File: src/rtl/add36_seq_ctrl.sv
// Multi-cycle staging wrapper around a 36-bit ripple-carry adder with valid/ready handshake.
// Optional signed-overflow output Ovf is enabled by defining ADD36_OVF_EN.
module add36_seq_ctrl #(
  parameter int unsigned SETTLE_CYCLES = 2,
  parameter int unsigned CNT_W         = 4
) (
  input  logic        clk,
  input  logic        rst,
  input  logic        in_valid,
  output logic        in_ready,
  input  logic [35:0] A,
  input  logic [35:0] B,
  input  logic        sub,
  output logic        out_valid,
  input  logic        out_ready,
  output logic [35:0] S,
  output logic        Cout
`ifdef ADD36_OVF_EN
  ,
  output logic        Ovf
`endif
);

  typedef enum logic [1:0] {StIdle, StSettle, StDone} state_e;

  state_e             state_q, state_d;
  logic [CNT_W-1:0]   cnt_q, cnt_d;
  logic [35:0]        ar_q, ar_d, br_q, br_d;
  logic               cr_q, cr_d;
  logic [35:0]        s_q, s_d;
  logic               cout_q, cout_d;
  logic               accept;

  // rca_36b: ripple chain fed only from the operand registers
  logic [36:0] carry;
  logic [35:0] sum;

  assign carry[0] = cr_q;
  for (genvar i = 0; i < 36; i++) begin : g_rca_36b
    assign sum[i]       = ar_q[i] ^ br_q[i] ^ carry[i];
    assign carry[i + 1] = (ar_q[i] & br_q[i]) | (carry[i] & (ar_q[i] ^ br_q[i]));
  end

`ifdef ADD36_OVF_EN
  logic ovf_q, ovf_d;
  assign Ovf = ovf_q;
`endif

  assign in_ready  = (state_q == StIdle) || ((state_q == StDone) && out_ready);
  assign out_valid = (state_q == StDone);
  assign accept    = in_valid && in_ready;
  assign S         = s_q;
  assign Cout      = cout_q;

  always_comb begin
    state_d = state_q;
    cnt_d   = cnt_q;
    ar_d    = ar_q;
    br_d    = br_q;
    cr_d    = cr_q;
    s_d     = s_q;
    cout_d  = cout_q;
`ifdef ADD36_OVF_EN
    ovf_d   = ovf_q;
`endif
    unique case (state_q)
      StSettle: begin
        if (cnt_q == '0) begin
          s_d     = sum;
          cout_d  = carry[36];
`ifdef ADD36_OVF_EN
          ovf_d   = (ar_q[35] == br_q[35]) && (sum[35] != ar_q[35]);
`endif
          state_d = StDone;
        end else begin
          cnt_d = cnt_q - 1'b1;
        end
      end
      StDone: begin
        if (out_ready) state_d = StIdle;
      end
      default: ;
    endcase
    // Covers both a fresh accept from idle and a consume-and-accept in done
    if (accept) begin
      ar_d    = A;
      br_d    = sub ? ~B : B;
      cr_d    = sub;
      cnt_d   = CNT_W'(SETTLE_CYCLES - 1);
      state_d = StSettle;
    end
  end

  always_ff @(posedge clk) begin
    if (rst) begin
      state_q <= StIdle;
      cnt_q   <= '0;
      ar_q    <= '0;
      br_q    <= '0;
      cr_q    <= 1'b0;
      s_q     <= '0;
      cout_q  <= 1'b0;
`ifdef ADD36_OVF_EN
      ovf_q   <= 1'b0;
`endif
    end else begin
      state_q <= state_d;
      cnt_q   <= cnt_d;
      ar_q    <= ar_d;
      br_q    <= br_d;
      cr_q    <= cr_d;
      s_q     <= s_d;
      cout_q  <= cout_d;
`ifdef ADD36_OVF_EN
      ovf_q   <= ovf_d;
`endif
    end
  end

endmodule

File: config.mk
export PLATFORM = ihp-sg13g2
export DESIGN_NAME = add36_seq_ctrl
export DESIGN_NICKNAME = d
export VERILOG_FILES = /design/src/rtl/add36_seq_ctrl.sv
export SDC_FILE = /design/constraint.sdc
export NUM_CORES = 1
export LEC_CHECK = 0
export BUFFER_PORTS_ARGS = -buffer_cell sg13g2_buf_2
export CAP_MARGIN = 20
export CORE_ASPECT_RATIO = 0.7
export CORE_MARGIN = 18
export CORE_UTILIZATION = 40
export DETAILED_ROUTE_END_ITERATION = 8
export GPL_ROUTABILITY_DRIVEN = 1
export PLACE_DENSITY = 0.63
export REMOVE_ABC_BUFFERS = 1
export SETUP_SLACK_MARGIN = 0.15
export SYNTH_ARGS = -nofsm -noshare
export SYNTH_HDL_FRONTEND = slang
export SYNTH_SLANG_ARGS = --single-unit
File: constraint.sdc
create_clock -name clk -period 2.8 [get_ports clk]
set_input_delay 0.42 -clock clk [delete_from_list [all_inputs] [get_ports clk]]
set_output_delay 0.42 -clock clk [all_outputs]
set_load 0.05 [all_outputs]
==> impl_metrics.tcl, run 1 <==
set metrics [dict create \
    antenna_left 0 \
    cts_hold_buf 0 \
    nets 1229 \
    instances_no_fill 1162 \
    dp_hpwl_um 20600 \
    fin_crit_sh_pct 80.7 \
    setup_violations 0 \
    clk_latency_ns 0.37 \
    synth_simple_gate_area_share_pct 25.6 \
    vdd_drop_max_v 0.00448 \
    use_metal2_pct 17.4 \
    crit_family "compound AO/OA/AOI/OAI gates" \
    rsz0062_at_grt "no" \
    violations "max-fanout violations" \
    hold_class "in2reg" \
    drc_errors 0 \
    critPathBufInv 2 \
    synthTopCellsByArea "dfrbpq_1 44%, nand2_1 8.1%, nor2_1 7.7%, a21oi_1 6.3%, xnor2_1 6.0%" \
    yosysTopAreaCellShare_pct 44.1 \
    grt_max_degree 17 \
    ys_types 32 \
    fp.dieW_um 250 \
    synth_xor_area_share_pct 11.7 \
    start_kind "flop" \
    syn_inst 883 \
    viasPerCell 5.22 \
    p_switching_mw 1.13 \
    gr-total-overflow 0 \
    syn_area_per_cell_um2 14.6 \
    power_mw 5.48 \
    route.metal3.wl_um 12500 \
    arrival_ns 2.50 \
    final_util_pct 50.8 \
    grt_pass1_vias 6485 \
    numCtsBuffers 49 \
    cts_sinks 116 \
    crit_chain "a21oi_1 > nor3_1 > a22oi_1 > o21ai_1 > o21ai_1 > o21ai_1 > o21ai_1 > buf_2 > buf_1 > nand3_1 > nand4_1 > a21oi_2 > o21ai_1 > o21ai_1 > nor2b_1" \
    drv_fanout 1 \
    cts.htree.levels 5 \
    taps 0 \
    status "complete, but fails checks" \
    metal3_usage_pct 13.3 \
    critPathKind "reg2reg" \
    tns_ns 0 \
    hold_viol 0 \
    synth_compound_area_share_pct 11.8 \
    synth_largest_area_cell "dfrbpq_1" \
    postCtsSetupBuffers 0 \
    synth_mux_area_share_pct 0.141 \
    busiest_layer "Metal2" \
    n_antenna_cell 0 \
    cts-root-buf "buf_8" \
    drt_iter0_drc 187 \
    rows 39 \
    ios 116 \
    clkTransAtPathRegs_ns 0.02 \
    max-slew-margin-rel_pct 87.5 \
    slowest_stage "a22oi_1" \
    crit_path_end_kind "flop" \
    wl_per_cell_um 22.6 \
    cp_common_cell "o21ai_1" \
    ys_warn_count 1 \
    clock_skew_ns 0.00650 \
    area_growth_pct 24.6 \
    drive_above_1_share_pct 15.1 \
    min_period_ns 2.26 \
    critPathMaxFanout 5 \
    finalMaxSlewViolations 0 \
    ctsLongestPathBuffers 3 \
    wl_metal2_um 13600 \
    tightest_slew_ns 0.314 \
    slowest_delay_ns 0.22 \
    powerDensity_nw_per_um2 342 \
    core-area_um2 31600 \
    nFillCells 1923 \
    cts_resized 0 \
    dpl.cell_count 1099 \
    die-area_um2 46600 \
    post-place-ws_ns 0.375 \
    synth_area_um2 12900 \
    track_usage_pct 7.56 \
    num_vias 6062 \
    synth_comb_area_leader "simple AND/OR/NAND/NOR gates" \
    wl_um 26200 \
    p_leak_nw 1040 \
    p_int_mw 4.36 \
    maxCapViolCount 0 \
    cts_tree "built" \
    fp.dieH_um 186 \
    p_comb_share_pct 11.1 \
    grt_antenna_before_repair 0 \
    required_ns 3.04 \
    portBuffers 115 \
    fmax_mhz 443 \
    finalWeightedCongestion 0.489 \
    start_util_pct 40.8 \
    switching_share_pct 20.5 \
    first_pass_iters 4 \
    setup_ws_ns 0.541 \
    synth_seq_area_share_pct 44.1 \
    clock_power_share_pct 43.2 \
    grt_pass1_wl_um 41000 \
    power_frac_seq_pct 45.6 \
    use_metal4_pct 0 \
    ys_seq_elements 116 \
    dr_wl_metal4_um 156 \
]
power groups by stage:
| stage | clock, mW | combinational, mW | sequential [mW] |
|---|---|---|---|
| after floorplan | 0 | 0.348 | 2.56 |
| after global placement | 0 | 0.608 | 2.51 |
| after detailed placement | 0 | 0.612 | 2.52 |
| after CTS | 2.40 | 0.616 | 2.50 |
| after global routing | 2.50 | 0.682 | 2.52 |
| final | 2.37 | 0.611 | 2.50 |
synthesized netlist by cell type:
cell and n:
nand3b_1 3, or2_1 8, buf_2 5, or2_2 1, nand2b_2 1, nand2_1 144
a21o_1 13, buf_4 11, and2_1 10, xnor2_1 53, nor2_1 136, a21oi_2 2
o21ai_1 35, nand4_1 7, buf_8 7, nor2b_1 7, nor3_2 2, inv_1 15
mux2_1 1, nand2b_1 11, a21oi_1 90, a22oi_1 11, xor2_1 51, nand3_1 11
dfrbpq_1 116, nor4_1 5, buf_1 54, inv_2 1, a221oi_1 5, and3_1 2
nor3_1 64, tiehi 1
final cells by class:
| type | count | area [um2] | share of cell area (%) |
|---|---|---|---|
| inverter | 16 | 88.9 | 0.554 |
| timing repair buffer | 180 | 1520 | 9.49 |
| clock inverter | 12 | 65.3 | 0.407 |
| tie | 116 | 842 | 5.25 |
| multi-input combinational | 673 | 6340 | 39.5 |
| sequential | 116 | 5680 | 35.4 |
| clock buffer | 49 | 1500 | 9.37 |
cells in the final DEF (no fill, tap or decap), types with 2 or more instances in the layout:
cell type,instances
a22oi_1,11
nand2_1,144
a21oi_1,90
nor4_1,5
nor2_1,136
xor2_1,51
nand4_1,7
inv_1,27
buf_16,16
xnor2_1,53
and2_1,10
a221oi_1,5
nand3b_1,3
nand2b_1,11
a21oi_2,2
nor2b_1,7
or2_1,8
buf_2,119
nand3_1,11
o21ai_1,35
buf_1,61
buf_8,33
and3_1,2
a21o_1,13
nor3_2,2
tiehi,116
nor3_1,64
dfrbpq_1,116
routing by layer:
metal	share of wire (%)	vias to the layer above
Metal1	-	3423
Metal2	52	2601
Metal3	48	34
Metal4	0.59	4
Metal5	0.091	-
logic make-up (layout without fill, tap and decap cells):
logic type,Yosys count,count (layout)
buffers and inverters,93,257
XOR/XNOR,104,104
AO/OA/AOI/OAI,156,156
multiplexers,1,1
other,1,116
flip-flops,116,116
AND/OR/NAND/NOR,412,412
through the flow:
stage	hold WS (ns)	instance area, um2
after global placement	0.282	14500
after floorplan	0.291	13000
after global routing	0.198	16000
after CTS	0.204	16000
after detailed placement	0.286	14500
final	0.229	16000
path summary, 6_finish.rpt:
check	start	endpoint	slack [ns]	cells after the start
worst min-delay path	A[20]	ar_q[20]	0.23	3
worst max-delay path	br_q[0]	Cout	0.54	15
worst min register to register	S[19]	S[19]	0.29	2
worst max register to register	br_q[0]	Cout	0.54	15
flip-flops by register name (all words and copies together) (netlist names):
| name | count |
|---|---|
| S | 36 |
| ar_q | 36 |
| br_q | 36 |
| cnt_q | 4 |
| state_q | 2 |
| Cout | 1 |
| cr_q | 1 |
worst register-to-register path, delay by kind of cell (launching register included):
kind                   cells  stage delay [ns]
flip-flops                 1             0.21
buffers and inverters      2             0.21
AO/OA/AOI/OAI              9             1.27
AND/OR/NAND/NOR            4             0.44
Note: power is estimated with default switching activity, not from simulation.
==> run 2, diff against run 1 <==
Settings changed: PLACE_DENSITY 0.63 to 0.65.
Clock period 2.8 ns to 1.9 ns, I/O delays scaled along.
==> impl_metrics.tcl, run 2 (synthesis results as in run 1) <==
set metrics [dict create \
    p_leak_nw 982 \
    first_pass_iters 4 \
    wl_um 27500 \
    hold_class "in2reg" \
    tightest_slew_ns 0.245 \
    dp_hpwl_um 21100 \
    cts_tree "built" \
    fmax_mhz 471 \
    cts_hold_buf 0 \
    grt_antenna_before_repair 0 \
    post-place-ws_ns -0.197 \
    crit_chain "xnor2_1 > nor2_1 > nand4_1 > o21ai_1 > o21ai_1 > buf_2 > o21ai_1 > o21ai_1 > buf_2 > buf_8 > nand3_1 > nand4_1 > a21oi_2 > o21ai_1 > o21ai_1 > nor2b_1" \
    track_usage_pct 7.81 \
    grt_pass1_wl_um 42500 \
    cts_sinks 116 \
    layout_commonest_cell "buf_1" \
    grt_pass1_vias 6768 \
    finalMaxSlewViolations 0 \
    antenna_left 0 \
    wl_per_cell_um 21.6 \
    ctsLongestPathBuffers 3 \
    maxCapViolCount 0 \
    nets 1343 \
    numCtsBuffers 49 \
    viasPerCell 5.13 \
    taps 0 \
    setup_violations 12 \
    start_kind "flop" \
    cp_common_cell "o21ai_1" \
    tns_ns -1.39 \
    arrival_ns 2.37 \
    placed_area_um2 15200 \
    powerDensity_nw_per_um2 474 \
    power_mw 8.20 \
    design_area_um2 17300 \
    rows 39 \
    dpl.cell_count 1187 \
    crit_path_end_kind "flop" \
    min_period_ns 2.12 \
    grt_max_degree 17 \
    critPathBufInv 3 \
    start_util_pct 40.8 \
    slowest_delay_ns 0.19 \
    drive_above_1_share_pct 20.5 \
    drc_errors 0 \
    ios 116 \
    drt_iter0_drc 195 \
    area_growth_pct 34.4 \
    vdd_drop_max_v 0.0178 \
    layout_common_cells "142 x buf_1, 140 x nand2_1, 139 x buf_2, 123 x nor2_1, 116 x tiehi" \
    fp.dieH_um 186 \
    clock_skew_ns 0.00670 \
    gr-total-overflow 0 \
    finalWeightedCongestion 0.496 \
    cts.htree.levels 5 \
    num_vias 6547 \
    core-area_um2 31600 \
    clkTransAtPathRegs_ns 0.02 \
    n_antenna_cell 0 \
    max-slew-margin-rel_pct 90.2 \
    drv_fanout 1 \
    required_ns 2.14 \
    rsz0062_at_grt "yes" \
    critPathMaxFanout 5 \
    setup_ws_ns -0.224 \
    clk_latency_ns 0.37 \
    cts-root-buf "buf_8" \
    portBuffers 115 \
    critPathKind "reg2reg" \
    fin_crit_sh_pct 112 \
    die-area_um2 46600 \
    violations "max-fanout violations, negative setup slack" \
    fp.dieW_um 250 \
    status "complete, but fails checks" \
    hold_viol 0 \
    crit_family "compound AO/OA/AOI/OAI gates" \
    instances_no_fill 1276 \
    slowest_stage "dfrbpq_2" \
]
==> run 2: cell types whose count changed in the layout (fill, tap and decap cells not counted), sizes merged <==
cell,change
buf,+114
==> run 2: cell type report <==
cell class / count / area (um2)
tie: 116 / 842
sequential: 116 / 5710
clock buffer: 49 / 1500
clock inverter: 12 / 65.3
fill: 1839 / 14300
timing repair buffer: 294 / 2580
inverter: 16 / 88.9
multi-input combinational: 673 / 6520
==> run 2: through the flow <==
stage	hold WS (ns)	utilization (%)
after detailed placement	0.288	48.2
after floorplan	0.291	-
after global routing	0.0666	54.8
after global placement	0.284	48.1
final	0.0934	54.8
after CTS	0.0668	53.5
==> run 2: final timing paths <==
| kind | slack [ns] | cells past startpoint | startpoint | to |
|---|---|---|---|---|
| max reg2reg | -0.22 | 16 | br_q[5] | Cout |
| max | -0.22 | 16 | br_q[5] | Cout |
| min | 0.09 | 3 | A[28] | ar_q[28] |
| min reg2reg | 0.29 | 2 | S[18] | S[18] |
==> run 2: timing repair <==
| item | in CTS | in global routing |
|---|---|---|
| cloned | 0 | 0 |
| setup buffers | 4 | 24 |
| gates resized for setup | 24 | 48 |
| pin swaps | 33 | 42 |
| setup endpoints to repair | 16 | 30 |
==> run 2: layer usage <==
layer	track usage (%)	routed length [um]	vias to the layer above
Metal5	0	0	-
Metal1	-	-	3654
Metal4	0	480	0
Metal3	13.6	12800	85
Metal2	18.1	14300	2808
==> run 2: power breakdown <==
group	total [mW]	switching [mW]	internal, mW
clock	3.48	0.975	2.51
sequential	3.67	0.111	3.56
combinational	1.04	0.606	0.434
==> run 2: worst register-to-register path: stages (launching register included) <==
cell and delay, ns:
dfrbpq_2 0.19, xnor2_1 0.12, nor2_1 0.08, nand4_1 0.18
o21ai_1 0.14, o21ai_1 0.08, buf_2 0.10, o21ai_1 0.12
o21ai_1 0.09, buf_2 0.12, buf_8 0.09, nand3_1 0.04
nand4_1 0.19, a21oi_2 0.11, o21ai_1 0.14, o21ai_1 0.11
nor2b_1 0.10
==> run 3, diff against run 2 <==
Settings changed: SETUP_SLACK_MARGIN 0.15 to 0.02.
==> impl_metrics.tcl, run 3 (synthesis results as in run 1) <==
set metrics [dict create \
    tightest_slew_ns 0.303 \
    powerDensity_nw_per_um2 478 \
    setup_violations 12 \
    gr-total-overflow 0 \
    ios 116 \
    status "complete, but fails checks" \
    critPathMaxFanout 5 \
    crit_family "compound AO/OA/AOI/OAI gates" \
    layout_common_cells "142 x nand2_1, 140 x buf_1, 135 x buf_2, 128 x nor2_1, 116 x tiehi" \
    critPathKind "reg2reg" \
    use_metal4_pct 0 \
    drt_iter0_drc 169 \
    finalMaxSlewViolations 0 \
    slowest_delay_ns 0.19 \
    placed_area_um2 15200 \
    multi_input_area_um2 6470 \
    hold_class "in2reg" \
    r2r_cells 15 \
    r2r_end "S[35]" \
    cp_common_cell "o21ai_1" \
    crit_path_end_kind "flop" \
    dp_hpwl_um 21100 \
    busiest_layer "Metal2" \
    cts_tree "built" \
    layout_commonest_cell "nand2_1" \
    wl_um 27300 \
    grt_antenna_before_repair 0 \
    start_util_pct 40.8 \
    die-area_um2 46600 \
    drv_fanout 1 \
    nFillCells 1850 \
    track_usage_pct 7.80 \
    critPathBufInv 3 \
    register_area_um2 5700 \
    nets 1334 \
    setup_ws_ns -0.202 \
    design_area_um2 17100 \
    numCtsBuffers 49 \
    taps 0 \
    finalWeightedCongestion 0.496 \
    drc_errors 0 \
    clkTransAtPathRegs_ns 0.02 \
    cts.htree.levels 5 \
    p_leak_nw 990 \
    r2r-start "ar_q[8]" \
    rsz0062_at_grt "yes" \
    vdd_drop_max_v 0.00738 \
    cts-root-buf "buf_8" \
    maxCapViolCount 0 \
    final_util_pct 54.2 \
    wl_per_cell_um 21.5 \
    antenna_left 0 \
    slowest_stage "o21ai_1" \
    min_to "ar_q[28]" \
    start_kind "flop" \
    drive_above_1_share_pct 18.7 \
    violations "max-fanout violations, negative setup slack" \
    grt_max_degree 17 \
    cts_hold_buf 0 \
    area_growth_pct 32.8 \
    grt_pass1_wl_um 42500 \
    use_metal2_pct 18.1 \
    portBuffers 115 \
    fp.dieW_um 250 \
    core-area_um2 31600 \
    worstHoldPathCells 3 \
    required_ns 2.14 \
    viasPerCell 5.12 \
    arrival_ns 2.35 \
    grt_pass1_vias 6767 \
    worstHoldStart "A[28]" \
    crit_chain "or2_1 > buf_2 > nand3_1 > nand4_1 > o21ai_1 > buf_2 > o21ai_1 > o21ai_1 > buf_2 > a22oi_1 > nor3_2 > a21oi_2 > o21ai_1 > and3_1 > nor3_2" \
    max-slew-margin-rel_pct 87.9 \
    num_vias 6481 \
    ctsLongestPathBuffers 3 \
    fin_crit_sh_pct 111 \
    metal3_usage_pct 13.6 \
    clk_latency_ns 0.37 \
    hold_viol 0 \
    n_antenna_cell 0 \
    rrSetupSlack_ns -0.20 \
    holdWs_ns 0.0937 \
    instances_no_fill 1267 \
    first_pass_iters 4 \
    cts_sinks 116 \
    crit_cells 15 \
    clock_skew_ns 0.00655 \
    fp.dieH_um 186 \
    dpl.cell_count 1187 \
    fmax_mhz 476 \
    rows 39 \
    min_period_ns 2.10 \
]
run 3: power breakdown:
part / switching (mW) / total, mW / internal [mW]
Clock: 0.978 / 3.49 / 2.51
Combinational: 0.598 / 1.02 / 0.422
Sequential: 0.111 / 3.67 / 3.56
run 3: worst register-to-register path: stages (launching register included):
cell	delay, ns
dfrbpq_1	0.17
or2_1	0.13
buf_2	0.10
nand3_1	0.05
nand4_1	0.18
o21ai_1	0.13
buf_2	0.12
o21ai_1	0.09
o21ai_1	0.12
buf_2	0.14
a22oi_1	0.13
nor3_2	0.14
a21oi_2	0.09
o21ai_1	0.19
and3_1	0.17
nor3_2	0.04
run 3: area by class of cell:
class,count,area share [%]
clock buffers,49,8.79
clock inverters,12,0.382
inverters,16,0.520
multi-input cells,673,37.8
flip-flops and latches,116,33.3
tie cells,116,4.92
repair buffers,285,14.3
run 3: worst max-delay path by stage:
stage                     slack (ns)  startpoint      end
final                          -0.20     ar_q[8]    S[35]
after global routing           -0.41     br_q[5]     Cout
after CTS                      -0.16     br_q[8]     Cout
after detailed placement       -0.20     br_q[1]    S[25]
after global placement         -0.12     ar_q[0]     Cout
after floorplan                -0.32   out_ready  ar_q[0]
run 3: per-stage QoR:
stage          setup TNS (ns)  total power, mW  setup WS (ns)
5_1_grt                 -3.65             8.49         -0.407
6_report                -1.21             8.18         -0.202
3_5_place_dp            -1.42             4.69         -0.197
4_1_cts                -0.879             8.20         -0.161
3_3_place_gp           -0.730             4.68         -0.115
2_1_floorplan          -23.43             4.29         -0.320
run 3: timing repair:
action / 4_1_cts / 5_1_grt
setup endpoints to repair: 12 / 21
setup buffers: 3 / 16
pin swaps: 28 / 28
resized for setup: 18 / 26
cloned: 0 / 0
run 3: per-layer routing:
layer | routed length, um | vias to the layer above
Metal1 | - | 3632
Metal2 | 14200 | 2781
Metal3 | 12700 | 68
Metal4 | 323 | 0
Metal5 | 0 | -
